$ cat src/rtl/prewish_mentor_if.sv
// Student-port bundle between prewish_mentor and prewish_blinky, plus the mentor's board-side controls.
// Latency: none, wires only; no backpressure, because the student port has no ACK.
interface prewish_mentor_if;
    logic       STB_O;
    logic [7:0] DAT_O;
    logic [1:0] o_index;
    logic       o_busy;
    logic       i_next;
    logic       i_run;

    modport master (
        output STB_O,
        output DAT_O,
        output o_index,
        output o_busy,
        input  i_next,
        input  i_run
    );

    modport slave (
        input  STB_O,
        input  DAT_O,
        input  o_index,
        input  o_busy,
        output i_next,
        output i_run
    );
endinterface

$ cat src/rtl/prewish_mentor.sv
// Wishbone-subset initiator: strobes one of four blink masks into the student, then dwells until advanced.
// Latency: outputs registered, 1 cycle from decision to STB_O; no backpressure (student never ACKs).
module prewish_mentor #(
    parameter int         STB_LEN    = 2,
    parameter int         DWELL_BITS = 22,
    parameter logic [7:0] PAT0       = 8'hA5,
    parameter logic [7:0] PAT1       = 8'hF0,
    parameter logic [7:0] PAT2       = 8'h81,
    parameter logic [7:0] PAT3       = 8'hFF
) (
    input  logic              CLK_I,
    input  logic              RST_I,
    prewish_mentor_if.master  bus
);

    typedef enum logic [1:0] {
        ST_START = 2'd0,
        ST_LOAD  = 2'd1,
        ST_DWELL = 2'd2
    } state_t;

    localparam logic [3:0]            STB_LAST   = 4'(STB_LEN - 1);
    localparam logic [DWELL_BITS-1:0] DWELL_LAST = {DWELL_BITS{1'b1}};

    state_t                state;
    state_t                state_nxt;
    logic [3:0]            stb_cnt;
    logic [3:0]            stb_cnt_nxt;
    logic [DWELL_BITS-1:0] dwell_cnt;
    logic [DWELL_BITS-1:0] dwell_cnt_nxt;
    logic                  pending;
    logic                  pending_nxt;
    logic                  stb_nxt;
    logic [7:0]            dat_nxt;
    logic [1:0]            index_nxt;
    logic                  busy_nxt;
    logic                  start_load;
    logic [1:0]            load_idx;

    function automatic logic [7:0] pat_of(input logic [1:0] idx);
        case (idx)
            2'd0:    pat_of = PAT0;
            2'd1:    pat_of = PAT1;
            2'd2:    pat_of = PAT2;
            default: pat_of = PAT3;
        endcase
    endfunction

    always_ff @(posedge CLK_I or negedge RST_I) begin
        if (!RST_I) begin
            state       <= ST_START;
            stb_cnt     <= '0;
            dwell_cnt   <= '0;
            pending     <= 1'b0;
            bus.STB_O   <= 1'b0;
            bus.DAT_O   <= 8'h00;
            bus.o_index <= 2'd0;
            bus.o_busy  <= 1'b0;
        end else begin
            state       <= state_nxt;
            stb_cnt     <= stb_cnt_nxt;
            dwell_cnt   <= dwell_cnt_nxt;
            pending     <= pending_nxt;
            bus.STB_O   <= stb_nxt;
            bus.DAT_O   <= dat_nxt;
            bus.o_index <= index_nxt;
            bus.o_busy  <= busy_nxt;
        end
    end

    always_comb begin
        state_nxt     = state;
        stb_cnt_nxt   = stb_cnt;
        dwell_cnt_nxt = dwell_cnt;
        pending_nxt   = pending;
        stb_nxt       = bus.STB_O;
        dat_nxt       = bus.DAT_O;
        index_nxt     = bus.o_index;
        busy_nxt      = bus.o_busy;
        start_load    = 1'b0;
        load_idx      = bus.o_index;

        case (state)
            ST_START: begin
                pending_nxt = pending | bus.i_next;
                start_load  = 1'b1;
                load_idx    = 2'd0;
            end
            ST_LOAD: begin
                // A request arriving mid-strobe is remembered, one deep, for the first dwell cycle.
                pending_nxt = pending | bus.i_next;
                if (stb_cnt == STB_LAST) begin
                    state_nxt     = ST_DWELL;
                    dwell_cnt_nxt = '0;
                    stb_nxt       = 1'b0;
                    dat_nxt       = 8'h00;
                    busy_nxt      = 1'b0;
                end else begin
                    stb_cnt_nxt = stb_cnt + 4'd1;
                end
            end
            ST_DWELL: begin
                // Request and terminal count in the same cycle merge into a single advance.
                if (bus.i_next || pending || (bus.i_run && dwell_cnt == DWELL_LAST)) begin
                    pending_nxt = 1'b0;
                    start_load  = 1'b1;
                    load_idx    = bus.o_index + 2'd1;
                end else if (bus.i_run) begin
                    dwell_cnt_nxt = dwell_cnt + DWELL_BITS'(1);
                end else begin
                    dwell_cnt_nxt = '0;
                end
            end
            default: begin
                state_nxt = ST_START;
            end
        endcase

        if (start_load) begin
            state_nxt   = ST_LOAD;
            stb_cnt_nxt = 4'd0;
            stb_nxt     = 1'b1;
            dat_nxt     = pat_of(load_idx);
            index_nxt   = load_idx;
            busy_nxt    = 1'b1;
        end
    end

endmodule

$ cat src/flat_wrapper.sv
// flat-port wrapper written by rule: the top's interface ports become plain ports
module prewish_mentor_flat 
#(
    parameter int         STB_LEN    = 2,
    parameter int         DWELL_BITS = 22,
    parameter logic [7:0] PAT0       = 8'hA5,
    parameter logic [7:0] PAT1       = 8'hF0,
    parameter logic [7:0] PAT2       = 8'h81,
    parameter logic [7:0] PAT3       = 8'hFF
)
  (CLK_I, RST_I, bus_STB_O, bus_DAT_O, bus_o_index, bus_o_busy, bus_i_next, bus_i_run);
  prewish_mentor_if bus_i ();
  input  logic CLK_I;
  input  logic RST_I;
  output wire logic [$bits(bus_i.STB_O)-1:0] bus_STB_O;
  output wire logic [$bits(bus_i.DAT_O)-1:0] bus_DAT_O;
  output wire logic [$bits(bus_i.o_index)-1:0] bus_o_index;
  output wire logic [$bits(bus_i.o_busy)-1:0] bus_o_busy;
  input wire logic [$bits(bus_i.i_next)-1:0] bus_i_next;
  input wire logic [$bits(bus_i.i_run)-1:0] bus_i_run;
  assign bus_STB_O = bus_i.STB_O;
  assign bus_DAT_O = bus_i.DAT_O;
  assign bus_o_index = bus_i.o_index;
  assign bus_o_busy = bus_i.o_busy;
  assign bus_i.i_next = bus_i_next;
  assign bus_i.i_run = bus_i_run;
  prewish_mentor #(.STB_LEN(STB_LEN), .DWELL_BITS(DWELL_BITS), .PAT0(PAT0), .PAT1(PAT1), .PAT2(PAT2), .PAT3(PAT3)) u_core (.CLK_I(CLK_I), .RST_I(RST_I), .bus(bus_i));
endmodule
$ cat config.mk
export PLATFORM = ihp-sg13g2
export DESIGN_NAME = prewish_mentor_flat
export DESIGN_NICKNAME = d
export VERILOG_FILES = /design/src/rtl/prewish_mentor_if.sv /design/src/rtl/prewish_mentor.sv /design/src/flat_wrapper.sv
export SDC_FILE = /design/constraint.sdc
export NUM_CORES = 1
export LEC_CHECK = 0
export ABC_AREA = 1
export BUFFER_PORTS_ARGS = -buffer_cell sg13g2_buf_2
export CAP_MARGIN = 40
export CORE_UTILIZATION = 61
export DETAILED_ROUTE_END_ITERATION = 10
export PLACE_DENSITY = 0.84
export SYNTH_ARGS = -nofsm -noshare
export SYNTH_HDL_FRONTEND = slang
export SYNTH_SLANG_ARGS = --single-unit
$ cat constraint.sdc
create_clock -name CLK_I -period 3.7 [get_ports CLK_I]
set_clock_uncertainty 0.1 [all_clocks]
set_input_delay 0.185 -clock CLK_I [delete_from_list [all_inputs] [get_ports CLK_I]]
set_output_delay 0.185 -clock CLK_I [all_outputs]
set_load 0.005 [all_outputs]
Word level (Yosys, flattened, before mapping). Index checks and enable logic that the tools add are counted.

Output and inout bits: 12. Flip-flop bits (word level): 40. Input port bits: 4.

Reductions and logical operators: 16. Equal/unequal tests: 12. $add $sub $neg: 3. Mux-type cells: 23. Bitwise operators: 1.

Operators with widths (number): $mux 22 (3); $pmux 22 s2 (1); $mux 8 (3); $add 22x1->22 const B (1); $eq 22x22->1 const B (1); $pmux 7 s3 (1); $mux 4 (3); $ne 2x1->1 const B (4); $pmux 2 s2 (2); $reduce_and 2->1 (4); $reduce_bool 2->1 (4); $mux 2 (3); $mux 1 (5); $add 4x1->4 const B (1); $eq 2x1->1 const B (2); $eq 2x2->1 const B (2); $eq 4x1->1 const B (1); $logic_not 2->1 (2); $pmux 1 s2 (2); $reduce_or 2->1 (2); $ne 3x1->1 const B (1); $reduce_and 3->1 (1); $add 2x1->2 const B (1); $logic_or 1x1->1 (2); other kinds (3) (3).

Logic depth before layout (Yosys ltp). Gate-level depths: netlist of run 1.

Depth in word-level cells: 8. Depth in mapped cells: 18.

Worst setup path before layout of run 1. OpenSTA, ideal clock, no wires.

Path type: register to register. From: reg u_core.dwell_cnt[0]. To: reg u_core.dwell_cnt[16]. Cell stages (with the launch flop): 17. Setup slack: 1469 ps. Arrival time: 2012 ps. Path through: dfrbpq_1 -> nand3_1 -> nor3_2 -> nand4_1 -> nor3_2 -> nand4_1 -> nor3_2 -> nand4_1 -> nor3_2 -> nand4_1 -> nand2_2 -> inv_1 -> nand2_2 -> nand2_2 -> buf_4 -> a21oi_1 -> nor2_1.

Longest elaborated chain between the ends: 5. Elaborated cells on any way between the ends: 9. Those cells by class: add/sub (1); eq/ne (2); mux (3); reduce/logical (3).

Ends and longest elaborated chain: from (decl) (line prewish_mentor.sv:29) `logic [DWELL_BITS-1:0] dwell_cnt;`; from (signal assigned) (line prewish_mentor.sv:62) `dwell_cnt <= dwell_cnt_nxt;`; parallel branches: the longest is 5 deep, another holds $add 22x1->22.

Several ways; the timed one is not identified. The select of a mux whose other input is x is not followed. A chain may end at the register's enable or synchronous reset.

Worst setup path in the final report of run 1.
From: reg u_core.dwell_cnt[0]. To: reg u_core.dwell_cnt[0].

Same word-level chain as after synthesis.

==> results.py, run 1 <==
metrics = {
    "power_and_ir_drop": {
        "sw_frac_of_total": 0.245,
        "clockPowerShare": 0.162,
        "pwr-share-seq": 0.612,
        "max-vdd-ir-drop_v": 0.00363,
        "power-per-cell-area_nw_per_um2": 307,
        "leakagePower_uw": 0.103,
        "internal_power_consumption_uw": 828,
        "power.share.combinational": 0.226,
        "power.net_switching_uw": 268,
    },
    "synthesis": {
        "postSynthCellCount": 214,
        "postSynthAreaPerCell_um2": 15.3,
        "seq_area_frac_synth": 0.555,
        "netlist_area_before_placement_um2": 3260,
        "ys_ff_latch": 37,
        "synth.yosys.warnings": 1,
        "synth.lib_cells_used.distinct": 23,
        "syn_nets": 218,
    },
    "sta": {
        "setup-tns-final_ps": 0,
        "timing.max_slew.rel_slack": 0.887,
        "max_fanout_violation_count": 0,
        "unrepaired_setup_endpoints_after_global_routing": "false",
        "peak_clock_frequency_supported_by_timing_mhz": 359,
        "timing_hold_violations_final": 0,
        "final_setup_violation_count": 0,
        "slew_violations": 0,
        "layout_worst_path_cycle_share": 0.752,
        "final.min_clock_period_ps": 2780,
        "worst_max_slew_pin_slew_ps": 284,
    },
    "layout": {
        "fin_area_um2": 3570,
        "fillCellCount": 226,
        "insertedDiodeCount": 0,
        "layout.nets": 248,
        "final_layout_size_suffix_gt1_frac": 0.155,
        "flow.area_growth_from_synthesis_pct": 9.34,
    },
    "place": {
        "globalplace.congestion": 0.497,
        "place_area_um2": 3420,
        "numPortBuffers": 15,
        "place_hpwl_mm": 3.92,
    },
    "job": {
        "cap_violations": 0,
    },
    "critical_path": {
        "path_max_fanout": 8,
        "criticalPathCategory": "flop to flop",
        "critPathArrivalTime_ps": 2790,
        "worst_setup_path_end_kind": "flop",
        "critPathRequiredTime_ps": 3710,
        "crit_path_start_kind": "flop",
    },
    "floorplan": {
        "num_rows": 18,
        "start_util": 0.662,
        "number_of_tap_cells_inserted": 0,
        "dieHeight_um": 108,
        "die_width_um": 108,
        "coreArea_um2": 4930,
        "ios": 16,
        "fp.dieArea_um2": 11700,
    },
    "clocking": {
        "tritoncts_clock_tree": "done",
        "htreeDepth": 3,
        "worst_setup_hold_path_clk_slew_ps": 40,
        "cts.root.buffer_cell": "sg13g2_buf_4",
        "postCtsResizedCells": 0,
        "cts-hold-fix-buffers": 0,
        "clk-insertion-delay-late_ps": 220,
        "clock_path_buffers": 2,
        "cts_buffers": 9,
        "cts.sink_count": 37,
        "postCtsSetupRepairBufs": 0,
    },
    "grt": {
        "antenna_found_initial": 0,
        "globalRouteTotalUtil": 0.0629,
        "wire_length_of_the_first_global_routing_pass_mm": 8.44,
        "vias_in_the_first_global_route": 1481,
        "maximum_number_of_pins_on_one_net_before_global_route_repair": 9,
        "globalRouteOverflowTotal": 0,
    },
    "min_path": {
        "hold_removal_path_class": "primary input to flop",
    },
    "detailed_routing": {
        "via_count": 1483,
        "routed_via_density": 6.05,
        "metal3RoutedLength_mm": 2.15,
        "avg_wl_per_cell_um": 20.3,
        "first_iter_violations": 94,
        "drt-metal2-wl_mm": 2.67,
        "drc": 0,
        "route.antenna.remaining_nets": 0,
        "drtPass1Iterations": 4,
        "drt-total-wl_mm": 4.97,
        "metal4RoutedLength_um": 144,
    },
    "status": {
        "result_of_the_run": "finished, final reports clean",
    },
}
==> through the flow <==
step	worst slack, ps	hold slack [ps]	cells	total power, µW	util
after floorplan	1470	162	214	835	-
after global placement	1100	173	233	907	0.694
after detailed placement	978	176	233	923	0.694
after CTS	955	58.0	245	1100	0.724
after global routing	571	61.5	245	1150	0.724
final	917	70.1	245	1100	0.724
==> power by group through the flow <==
stage | clock network (µW) | logic [µW] | registers [µW]
finish | 177 | 248 | 671
floorplan | 0 | 163 | 672
CTS | 184 | 248 | 671
global placement | 0 | 232 | 675
detailed placement | 0 | 245 | 678
global route | 197 | 276 | 678
==> layout make-up <==
class                      instances  area [µm²]  area share
sequential                        37        1810       0.508
clock buffer                       9         131      0.0366
timing repair buffer              25         209      0.0585
multi-input combinational        133        1180       0.332
inverter                          38         216      0.0605
clock inverter                     3        16.3     0.00458
==> registers in the layout (all words and copies together), names as in the netlist <==
signal,cells
u_core.state,2
u_core.bus.o_index,2
u_core.dwell_cnt,22
u_core.stb_cnt,4
u_core.pending,1
u_core.bus.DAT_O,6
==> critical path, stage by stage, from the launching register on <==
cell and delay (ps):
sg13g2_dfrbpq_1 210, sg13g2_nand3_1 180, sg13g2_nor3_2 150, sg13g2_nand4_1 200, sg13g2_nor3_2 140, sg13g2_nand4_1 240
sg13g2_nor3_2 150, sg13g2_nand4_1 210, sg13g2_nor3_2 170, sg13g2_nand4_1 140, sg13g2_nand2_2 70, sg13g2_inv_1 40
sg13g2_nand2_2 40, sg13g2_nand2_2 70, sg13g2_buf_1 140, sg13g2_buf_1 160, sg13g2_nand2_2 90, sg13g2_inv_2 70
sg13g2_nor2_1 70, sg13g2_nor2b_1 40
==> path summary, 6_finish.rpt <==
check,from,endpoint,slack [ps],cells after the start
max in group asynchronous,RST_I,u_core.stb_cnt[1],2900,3
min,bus_i_next,u_core.pending,70,3
max reg2reg,u_core.dwell_cnt[0],u_core.dwell_cnt[0],920,19
min reg2reg,u_core.pending,u_core.pending,190,2
min in group asynchronous,RST_I,u_core.dwell_cnt[11],90,1
max,u_core.dwell_cnt[0],u_core.dwell_cnt[0],920,19
==> metal layers <==
metal	up-vias	GRT usage	share of wire
Metal5	-	0	0
Metal4	0	0	0.029
Metal3	33	0.0991	0.43
Metal2	675	0.161	0.54
Metal1	775	-	-
==> cells in the final DEF, fill, tap and decap left out, drive strengths merged, types with 2 or more instances in the layout <==
cell type  count
inv           41
dfrbpq        37
buf           34
nand2         32
nor2          24
a21oi         19
nand2b        13
nand3         12
o21ai         11
nor3          11
nand4          4
a22oi          2
==> cell usage after synthesis, drive strengths merged <==
cell type,n,area (µm²)
inv,38,216
dfrbpq,37,1810
nand2,32,250
nor2,24,174
a21oi,19,183
nand2b,13,118
nand3,12,109
nor3,11,129
o21ai,11,99.8
buf,6,50.8
nand4,4,43.5
a22oi,2,21.7
a21o,1,12.7
and2,1,9.07
nor2b,1,9.07
nor4,1,10.9
xnor2,1,14.5
==> cell families (layout without fill, tap and decap cells) <==
| logic type | after synthesis | after routing | synth area share |
|---|---|---|---|
| simple gates | 99 | 99 | 0.261 |
| compound gates | 33 | 33 | 0.0973 |
| buf+inv | 44 | 75 | 0.0817 |
| flops | 37 | 37 | 0.555 |
| xor+xnor | 1 | 1 | 0.00445 |
Power figures use the tool's default switching activity.
==> inputs of run 2 (changes only) <==
--- a/config.mk
+++ b/config.mk
@@ -5,12 +5,12 @@
 export SDC_FILE = /design/constraint.sdc
 export NUM_CORES = 1
 export LEC_CHECK = 0
-export ABC_AREA = 1
+export ABC_AREA = 0
 export BUFFER_PORTS_ARGS = -buffer_cell sg13g2_buf_2
 export CAP_MARGIN = 40
-export CORE_UTILIZATION = 61
+export CORE_UTILIZATION = 59
 export DETAILED_ROUTE_END_ITERATION = 10
-export PLACE_DENSITY = 0.84
+export PLACE_DENSITY = 0.81
 export SYNTH_ARGS = -nofsm -noshare
 export SYNTH_HDL_FRONTEND = slang
 export SYNTH_SLANG_ARGS = --single-unit
==> constraint.sdc (replaced) <==
create_clock -name CLK_I -period 2.9 [get_ports CLK_I]
set_clock_uncertainty 0.1 [all_clocks]
set_input_delay 0.145 -clock CLK_I [delete_from_list [all_inputs] [get_ports CLK_I]]
set_output_delay 0.145 -clock CLK_I [all_outputs]
set_load 0.005 [all_outputs]
==> run 2 against run 1 <==
Compared with the run above:
- sequential power rose by 24%
- cell area rose by 5.4%
- die area rose by 8.8%
- area after synthesis rose by 9.4%
- combinational power rose by 6%
- register-to-register slack got worse by 130 ps
- clock power rose by 28%
- via count rose by 6.7%
- power rose by 21%
- utilization fell by 8.0 points
==> results.py, run 2 <==
metrics = {
    "status": {
        "result_of_the_run": "finished, final reports clean",
    },
    "layout": {
        "largest_register_ff_count": 22,
        "layout.cells.most_common_list": "sg13g2_dfrbpq_1, sg13g2_o21ai_1, sg13g2_nand2_1, sg13g2_a21oi_1, sg13g2_nor2_1",
        "fillCellCount": 297,
        "final_layout_size_suffix_gt1_frac": 0.108,
        "layout.nets": 252,
        "flow.area_growth_from_synthesis_pct": 5.34,
        "largestRegisters": "u_core.dwell_cnt (22), u_core.bus.DAT_O (6), u_core.stb_cnt (4)",
        "insertedDiodeCount": 0,
        "finish.utilization": 0.644,
        "fin_area_um2": 3760,
        "largest-register": "u_core.dwell_cnt",
        "mostFrequentLayoutCell": "sg13g2_dfrbpq_1",
    },
    "detailed_routing": {
        "drc": 0,
        "first_iter_violations": 54,
        "routed_via_density": 6.35,
        "drt-total-wl_mm": 5.14,
        "via_count": 1582,
        "drtPass1Iterations": 4,
        "route.antenna.remaining_nets": 0,
        "avg_wl_per_cell_um": 20.6,
    },
    "grt": {
        "gr-usage-metal3": 0.0970,
        "globalRouteTotalUtil": 0.0599,
        "grt_use_metal2": 0.149,
        "vias_in_the_first_global_route": 1511,
        "globalRouteOverflowTotal": 0,
        "grt_use_metal4": 0,
        "wire_length_of_the_first_global_routing_pass_mm": 8.47,
        "antenna_found_initial": 0,
        "grt_most_used_layer": "Metal2",
        "maximum_number_of_pins_on_one_net_before_global_route_repair": 9,
    },
    "floorplan": {
        "dieHeight_um": 113,
        "die_width_um": 113,
        "ios": 16,
        "number_of_tap_cells_inserted": 0,
        "fp.dieArea_um2": 12700,
        "coreArea_um2": 5840,
        "num_rows": 20,
        "start_util": 0.611,
    },
    "critical_path": {
        "crit_path_start_kind": "flop",
        "path_max_fanout": 8,
        "critPathRequiredTime_ps": 2890,
        "criticalPathCategory": "flop to flop",
        "worst_setup_path_end_kind": "flop",
        "critPathArrivalTime_ps": 2100,
    },
    "power_and_ir_drop": {
        "power.net_switching_uw": 304,
        "power_uw": 1330,
        "leakagePower_uw": 0.149,
        "pwr-share-seq": 0.630,
        "power-per-cell-area_nw_per_um2": 352,
        "internal_power_consumption_uw": 1020,
        "sw_frac_of_total": 0.229,
        "clockPowerShare": 0.171,
        "max-vdd-ir-drop_v": 0.00248,
        "power.share.combinational": 0.200,
    },
    "sta": {
        "timing_hold_violations_final": 0,
        "max_fanout_violation_count": 0,
        "setup-tns-final_ps": 0,
        "timing.max_slew.rel_slack": 0.881,
        "unrepaired_setup_endpoints_after_global_routing": "false",
        "peak_clock_frequency_supported_by_timing_mhz": 473,
        "final_setup_violation_count": 0,
        "layout_worst_path_cycle_share": 0.729,
        "slew_violations": 0,
        "final.min_clock_period_ps": 2120,
        "setup_ws_ps": 785,
        "worst_max_slew_pin_slew_ps": 298,
    },
    "synthesis": {
        "synth.yosys.warnings": 1,
        "yosysTopAreaCell": "sg13g2_dfrbpq_1",
        "synth.lib_cells_used.distinct": 27,
        "post_synth_main_area_contributors": "sg13g2_dfrbpq_1, sg13g2_o21ai_1, sg13g2_a21oi_1",
        "ys_ff_latch": 37,
        "netlist_area_before_placement_um2": 3570,
        "synth_top_area_frac": 0.508,
        "synth_flop_cell": "sg13g2_dfrbpq_1",
        "post-synth-top-count-cell": "sg13g2_dfrbpq_1",
        "postSynthAreaPerCell_um2": 16.1,
        "postSynthCellCount": 222,
        "synthTopCellsByCount": "sg13g2_dfrbpq_1, sg13g2_o21ai_1, sg13g2_nand2_1, sg13g2_a21oi_1, sg13g2_nor2_1",
        "seq_area_frac_synth": 0.508,
        "syn_nets": 226,
    },
    "min_path": {
        "hold_removal_path_class": "primary input to async pin",
    },
    "clocking": {
        "cts_buffers": 9,
        "cts.sink_count": 37,
        "htreeDepth": 3,
        "postCtsResizedCells": 0,
        "clk-insertion-delay-late_ps": 220,
        "postCtsSetupRepairBufs": 0,
        "tritoncts_clock_tree": "done",
        "worst_setup_hold_path_clk_slew_ps": 40,
        "clock_path_buffers": 2,
        "cts.root.buffer_cell": "sg13g2_buf_4",
        "cts-hold-fix-buffers": 0,
    },
    "place": {
        "place_hpwl_mm": 3.84,
        "globalplace.congestion": 0.436,
        "post-place-ws_ps": 817,
        "numPortBuffers": 15,
        "place_area_um2": 3610,
    },
    "job": {
        "cap_violations": 0,
    },
}
[run 2: cell count changes after synthesis, moves of 5 or more]
cell             before  now
sg13g2_nand2_1       27   22
sg13g2_nand2_2        5    0
sg13g2_nand2b_1      13    7
sg13g2_and2_1         1   10
sg13g2_inv_1         35    6
sg13g2_nor2_1        24   19
sg13g2_o21ai_1       11   36
[run 2: layout make-up]
type                    instances  area, µm²  share of cell area
clock inverters                 3       16.3             0.00434
clock buffers                   9        131              0.0347
inverters                       6       32.7             0.00868
multi-input cells             165       1530               0.407
repair buffers                 29        238              0.0632
flip-flops and latches         37       1810               0.482
[run 2: logic make-up (layout without fill, tap and decap cells)]
logic type / after synthesis / in the layout / synth area share
AOI/OAI and AO/OA: 64 / 64 / 0.168
xor gates and xnor gates: 3 / 3 / 0.0122
buffers and inverters: 20 / 47 / 0.0635
DFF: 37 / 37 / 0.508
muxes: 1 / 1 / 0.00508
and+or+nand+nor: 97 / 97 / 0.243
[run 2: stage by stage]
| stage | std cells | hold WS (ps) |
|---|---|---|
| after detailed placement | 237 | 184 |
| after floorplan | 222 | 142 |
| after global placement | 237 | 177 |
| after CTS | 249 | 25.9 |
| final | 249 | 35.3 |
| after global routing | 249 | 11.1 |
[run 2: final timing paths]
check | depth (start not counted) | slack (ps) | startpoint | endpoint
setup reg to reg | 8 | 780 | u_core.dwell_cnt[11] | u_core.dwell_cnt[2]
max in group asynchronous | 3 | 2160 | RST_I | u_core.dwell_cnt[2]
hold / removal | 1 | 40 | RST_I | u_core.dwell_cnt[17]
min in group CLK_I | 3 | 110 | bus_i_next | u_core.pending
setup / recovery | 8 | 780 | u_core.dwell_cnt[11] | u_core.dwell_cnt[2]
hold reg to reg | 2 | 190 | u_core.pending | u_core.pending
[run 2: critical path, cell delays in order (launching register included)]
cell and delay (ps):
sg13g2_dfrbpq_1 220, sg13g2_nand4_1 180, sg13g2_nor4_2 240, sg13g2_nand4_1 330
sg13g2_a22oi_1 320, sg13g2_buf_1 220, sg13g2_buf_1 210, sg13g2_o21ai_1 110
sg13g2_o21ai_1 50
[run 2: metal layers]
layer   wire, µm  share of wire
Metal5         0              0
Metal4       117          0.023
Metal3      2310           0.45
Metal2      2720           0.53
[run 2: power by group through the flow]
stage | logic (µW) | registers (µW) | clock network [µW]
after global placement | 261 | 842 | 0
after CTS | 268 | 835 | 233
after global routing | 295 | 843 | 253
after detailed placement | 266 | 844 | 0
final | 264 | 835 | 226
after floorplan | 209 | 834 | 0
==> inputs of run 3 (changes only) <==
==> constraint.sdc (replaced) <==
create_clock -name CLK_I -period 2.1 [get_ports CLK_I]
set_clock_uncertainty 0.1 [all_clocks]
set_input_delay 0.105 -clock CLK_I [delete_from_list [all_inputs] [get_ports CLK_I]]
set_output_delay 0.105 -clock CLK_I [all_outputs]
set_load 0.005 [all_outputs]
==> run 3 against run 2 <==
Compared with the run above:
- hold slack improved by 41 ps
- sequential cell count unchanged
- register-to-register slack got worse by 500 ps
- fmax increased by 17%
- power increased by 39%
- non-clock buffer count increased by 1
- cell count increased by 0.40%
- global-route usage increased by 0.42 points
- first-iteration DRC count increased by 54%
- sequential power increased by 39%
- largest cell class unchanged
==> results.py, run 3 (same netlist as run 2, synthesis figures left out) <==
metrics = {
    "status": {
        "result_of_the_run": "finished, final reports clean",
    },
    "sta": {
        "timing_hold_violations_final": 0,
        "unrepaired_setup_endpoints_after_global_routing": "false",
        "setup-tns-final_ps": 0,
        "peak_clock_frequency_supported_by_timing_mhz": 551,
        "slew_violations": 0,
        "final_setup_violation_count": 0,
        "max_fanout_violation_count": 0,
        "layout_worst_path_cycle_share": 0.864,
        "worst_max_slew_pin_slew_ps": 304,
        "hold_ws_ps": 76.4,
        "timing.max_slew.rel_slack": 0.879,
        "final.min_clock_period_ps": 1810,
    },
    "layout": {
        "layout.nets": 253,
        "footprint_of_the_multi_input_gates_um2": 1530,
        "largest_register_ff_count": 22,
        "layout.area.seq_um2": 1810,
        "finish.utilization": 0.647,
        "fin_area_um2": 3780,
        "final_layout_size_suffix_gt1_frac": 0.108,
        "layout.cells.most_common_list": "sg13g2_dfrbpq_1, sg13g2_o21ai_1, sg13g2_nand2_1, sg13g2_a21oi_1, sg13g2_nor2_1",
        "flow.area_growth_from_synthesis_pct": 5.79,
        "insertedDiodeCount": 0,
        "largestRegisters": "u_core.dwell_cnt (22), u_core.bus.DAT_O (6), u_core.stb_cnt (4)",
        "mostFrequentLayoutCell": "sg13g2_dfrbpq_1",
        "fillCellCount": 309,
        "largest-register": "u_core.dwell_cnt",
    },
    "power_and_ir_drop": {
        "max-vdd-ir-drop_v": 0.00415,
        "power-per-cell-area_nw_per_um2": 488,
        "power_uw": 1840,
        "leakagePower_uw": 0.144,
    },
    "critical_path": {
        "critPathRequiredTime_ps": 2090,
        "r2r-start": "u_core.dwell_cnt[9]",
        "crit_path_start_kind": "flop",
        "critPathArrivalTime_ps": 1800,
        "criticalPathCategory": "flop to flop",
        "timing.reg2reg.setup_slack_ps": 290,
        "worst_setup_path_end_kind": "flop",
        "path_max_fanout": 8,
        "critical_path.reg2reg.endpoint": "u_core.dwell_cnt[20]",
        "reg2reg_depth": 7,
    },
    "min_path": {
        "hold_end": "u_core.pending",
        "hold_path_depth": 3,
        "worst_hold_launch": "bus_i_next",
        "hold_removal_path_class": "primary input to flop",
    },
    "detailed_routing": {
        "first_iter_violations": 83,
        "via_count": 1661,
        "metal3RoutedLength_mm": 2.27,
        "drtPass1Iterations": 4,
        "metal4RoutedLength_um": 175,
        "routed_via_density": 6.64,
        "avg_wl_per_cell_um": 21.8,
        "drc": 0,
        "route.antenna.remaining_nets": 0,
        "drt-total-wl_mm": 5.45,
        "drt-metal2-wl_mm": 3.01,
    },
    "clocking": {
        "postCtsSetupRepairBufs": 0,
        "postCtsResizedCells": 0,
        "cts-hold-fix-buffers": 1,
        "clock_path_buffers": 2,
        "cts.root.buffer_cell": "sg13g2_buf_4",
        "cts.sink_count": 37,
        "clk-insertion-delay-late_ps": 220,
        "tritoncts_clock_tree": "done",
        "worst_setup_hold_path_clk_slew_ps": 40,
        "cts_buffers": 9,
        "htreeDepth": 3,
    },
    "floorplan": {
        "number_of_tap_cells_inserted": 0,
        "coreArea_um2": 5840,
        "ios": 16,
        "fp.dieArea_um2": 12700,
        "start_util": 0.611,
        "dieHeight_um": 113,
        "die_width_um": 113,
        "num_rows": 20,
    },
    "grt": {
        "maximum_number_of_pins_on_one_net_before_global_route_repair": 9,
        "antenna_found_initial": 0,
        "globalRouteTotalUtil": 0.0641,
        "vias_in_the_first_global_route": 1577,
        "wire_length_of_the_first_global_routing_pass_mm": 9.09,
        "globalRouteOverflowTotal": 0,
    },
    "job": {
        "cap_violations": 0,
    },
    "place": {
        "numPortBuffers": 15,
        "globalplace.congestion": 0.436,
        "place_hpwl_mm": 4.02,
        "place_area_um2": 3610,
    },
}
[run 3: where the power goes]
part / switching (µW) / internal [µW]
combinational: 211 / 156
sequential: 63.2 / 1090
clock: 158 / 161
[run 3: stage by stage]
step	worst slack [ps]	std cells
after global routing	29.2	250
after detailed placement	296	237
after floorplan	621	222
after global placement	380	237
after CTS	271	250
final	285	250
[run 3: how the worst max path moves through the flow]
stage	startpoint	end
3_5_place_dp	u_core.dwell_cnt[9]	u_core.dwell_cnt[20]
2_1_floorplan	u_core.dwell_cnt[0]	u_core.dwell_cnt[8]
3_3_place_gp	u_core.dwell_cnt[11]	u_core.dwell_cnt[20]
5_1_grt	u_core.dwell_cnt[9]	u_core.dwell_cnt[21]
6_report	u_core.dwell_cnt[9]	u_core.dwell_cnt[20]
4_1_cts	u_core.dwell_cnt[9]	u_core.dwell_cnt[20]
[run 3: critical path, stage by stage, from the launching register on]
cell and delay (ps):
sg13g2_dfrbpq_1 240, sg13g2_nand4_1 170, sg13g2_nor4_2 230, sg13g2_nand4_1 330, sg13g2_a22oi_1 230, sg13g2_buf_1 210
sg13g2_o21ai_1 110, sg13g2_o21ai_1 60
[run 3: cell type report]
class                           count  area share
Multi-Input combinational cell    165       0.405
Sequential cell                    37       0.480
Inverter                            6     0.00865
Clock inverter                      3     0.00432
Clock buffer                        9      0.0346
Timing Repair Buffer               30      0.0672
[run 3: routing by layer]
metal | share of wire | GRT usage | up-vias
Metal5 | 0 | 0 | -
Metal4 | 0.032 | 0 | 0
Metal3 | 0.42 | 0.0904 | 42
Metal2 | 0.55 | 0.177 | 762
Metal1 | - | - | 857
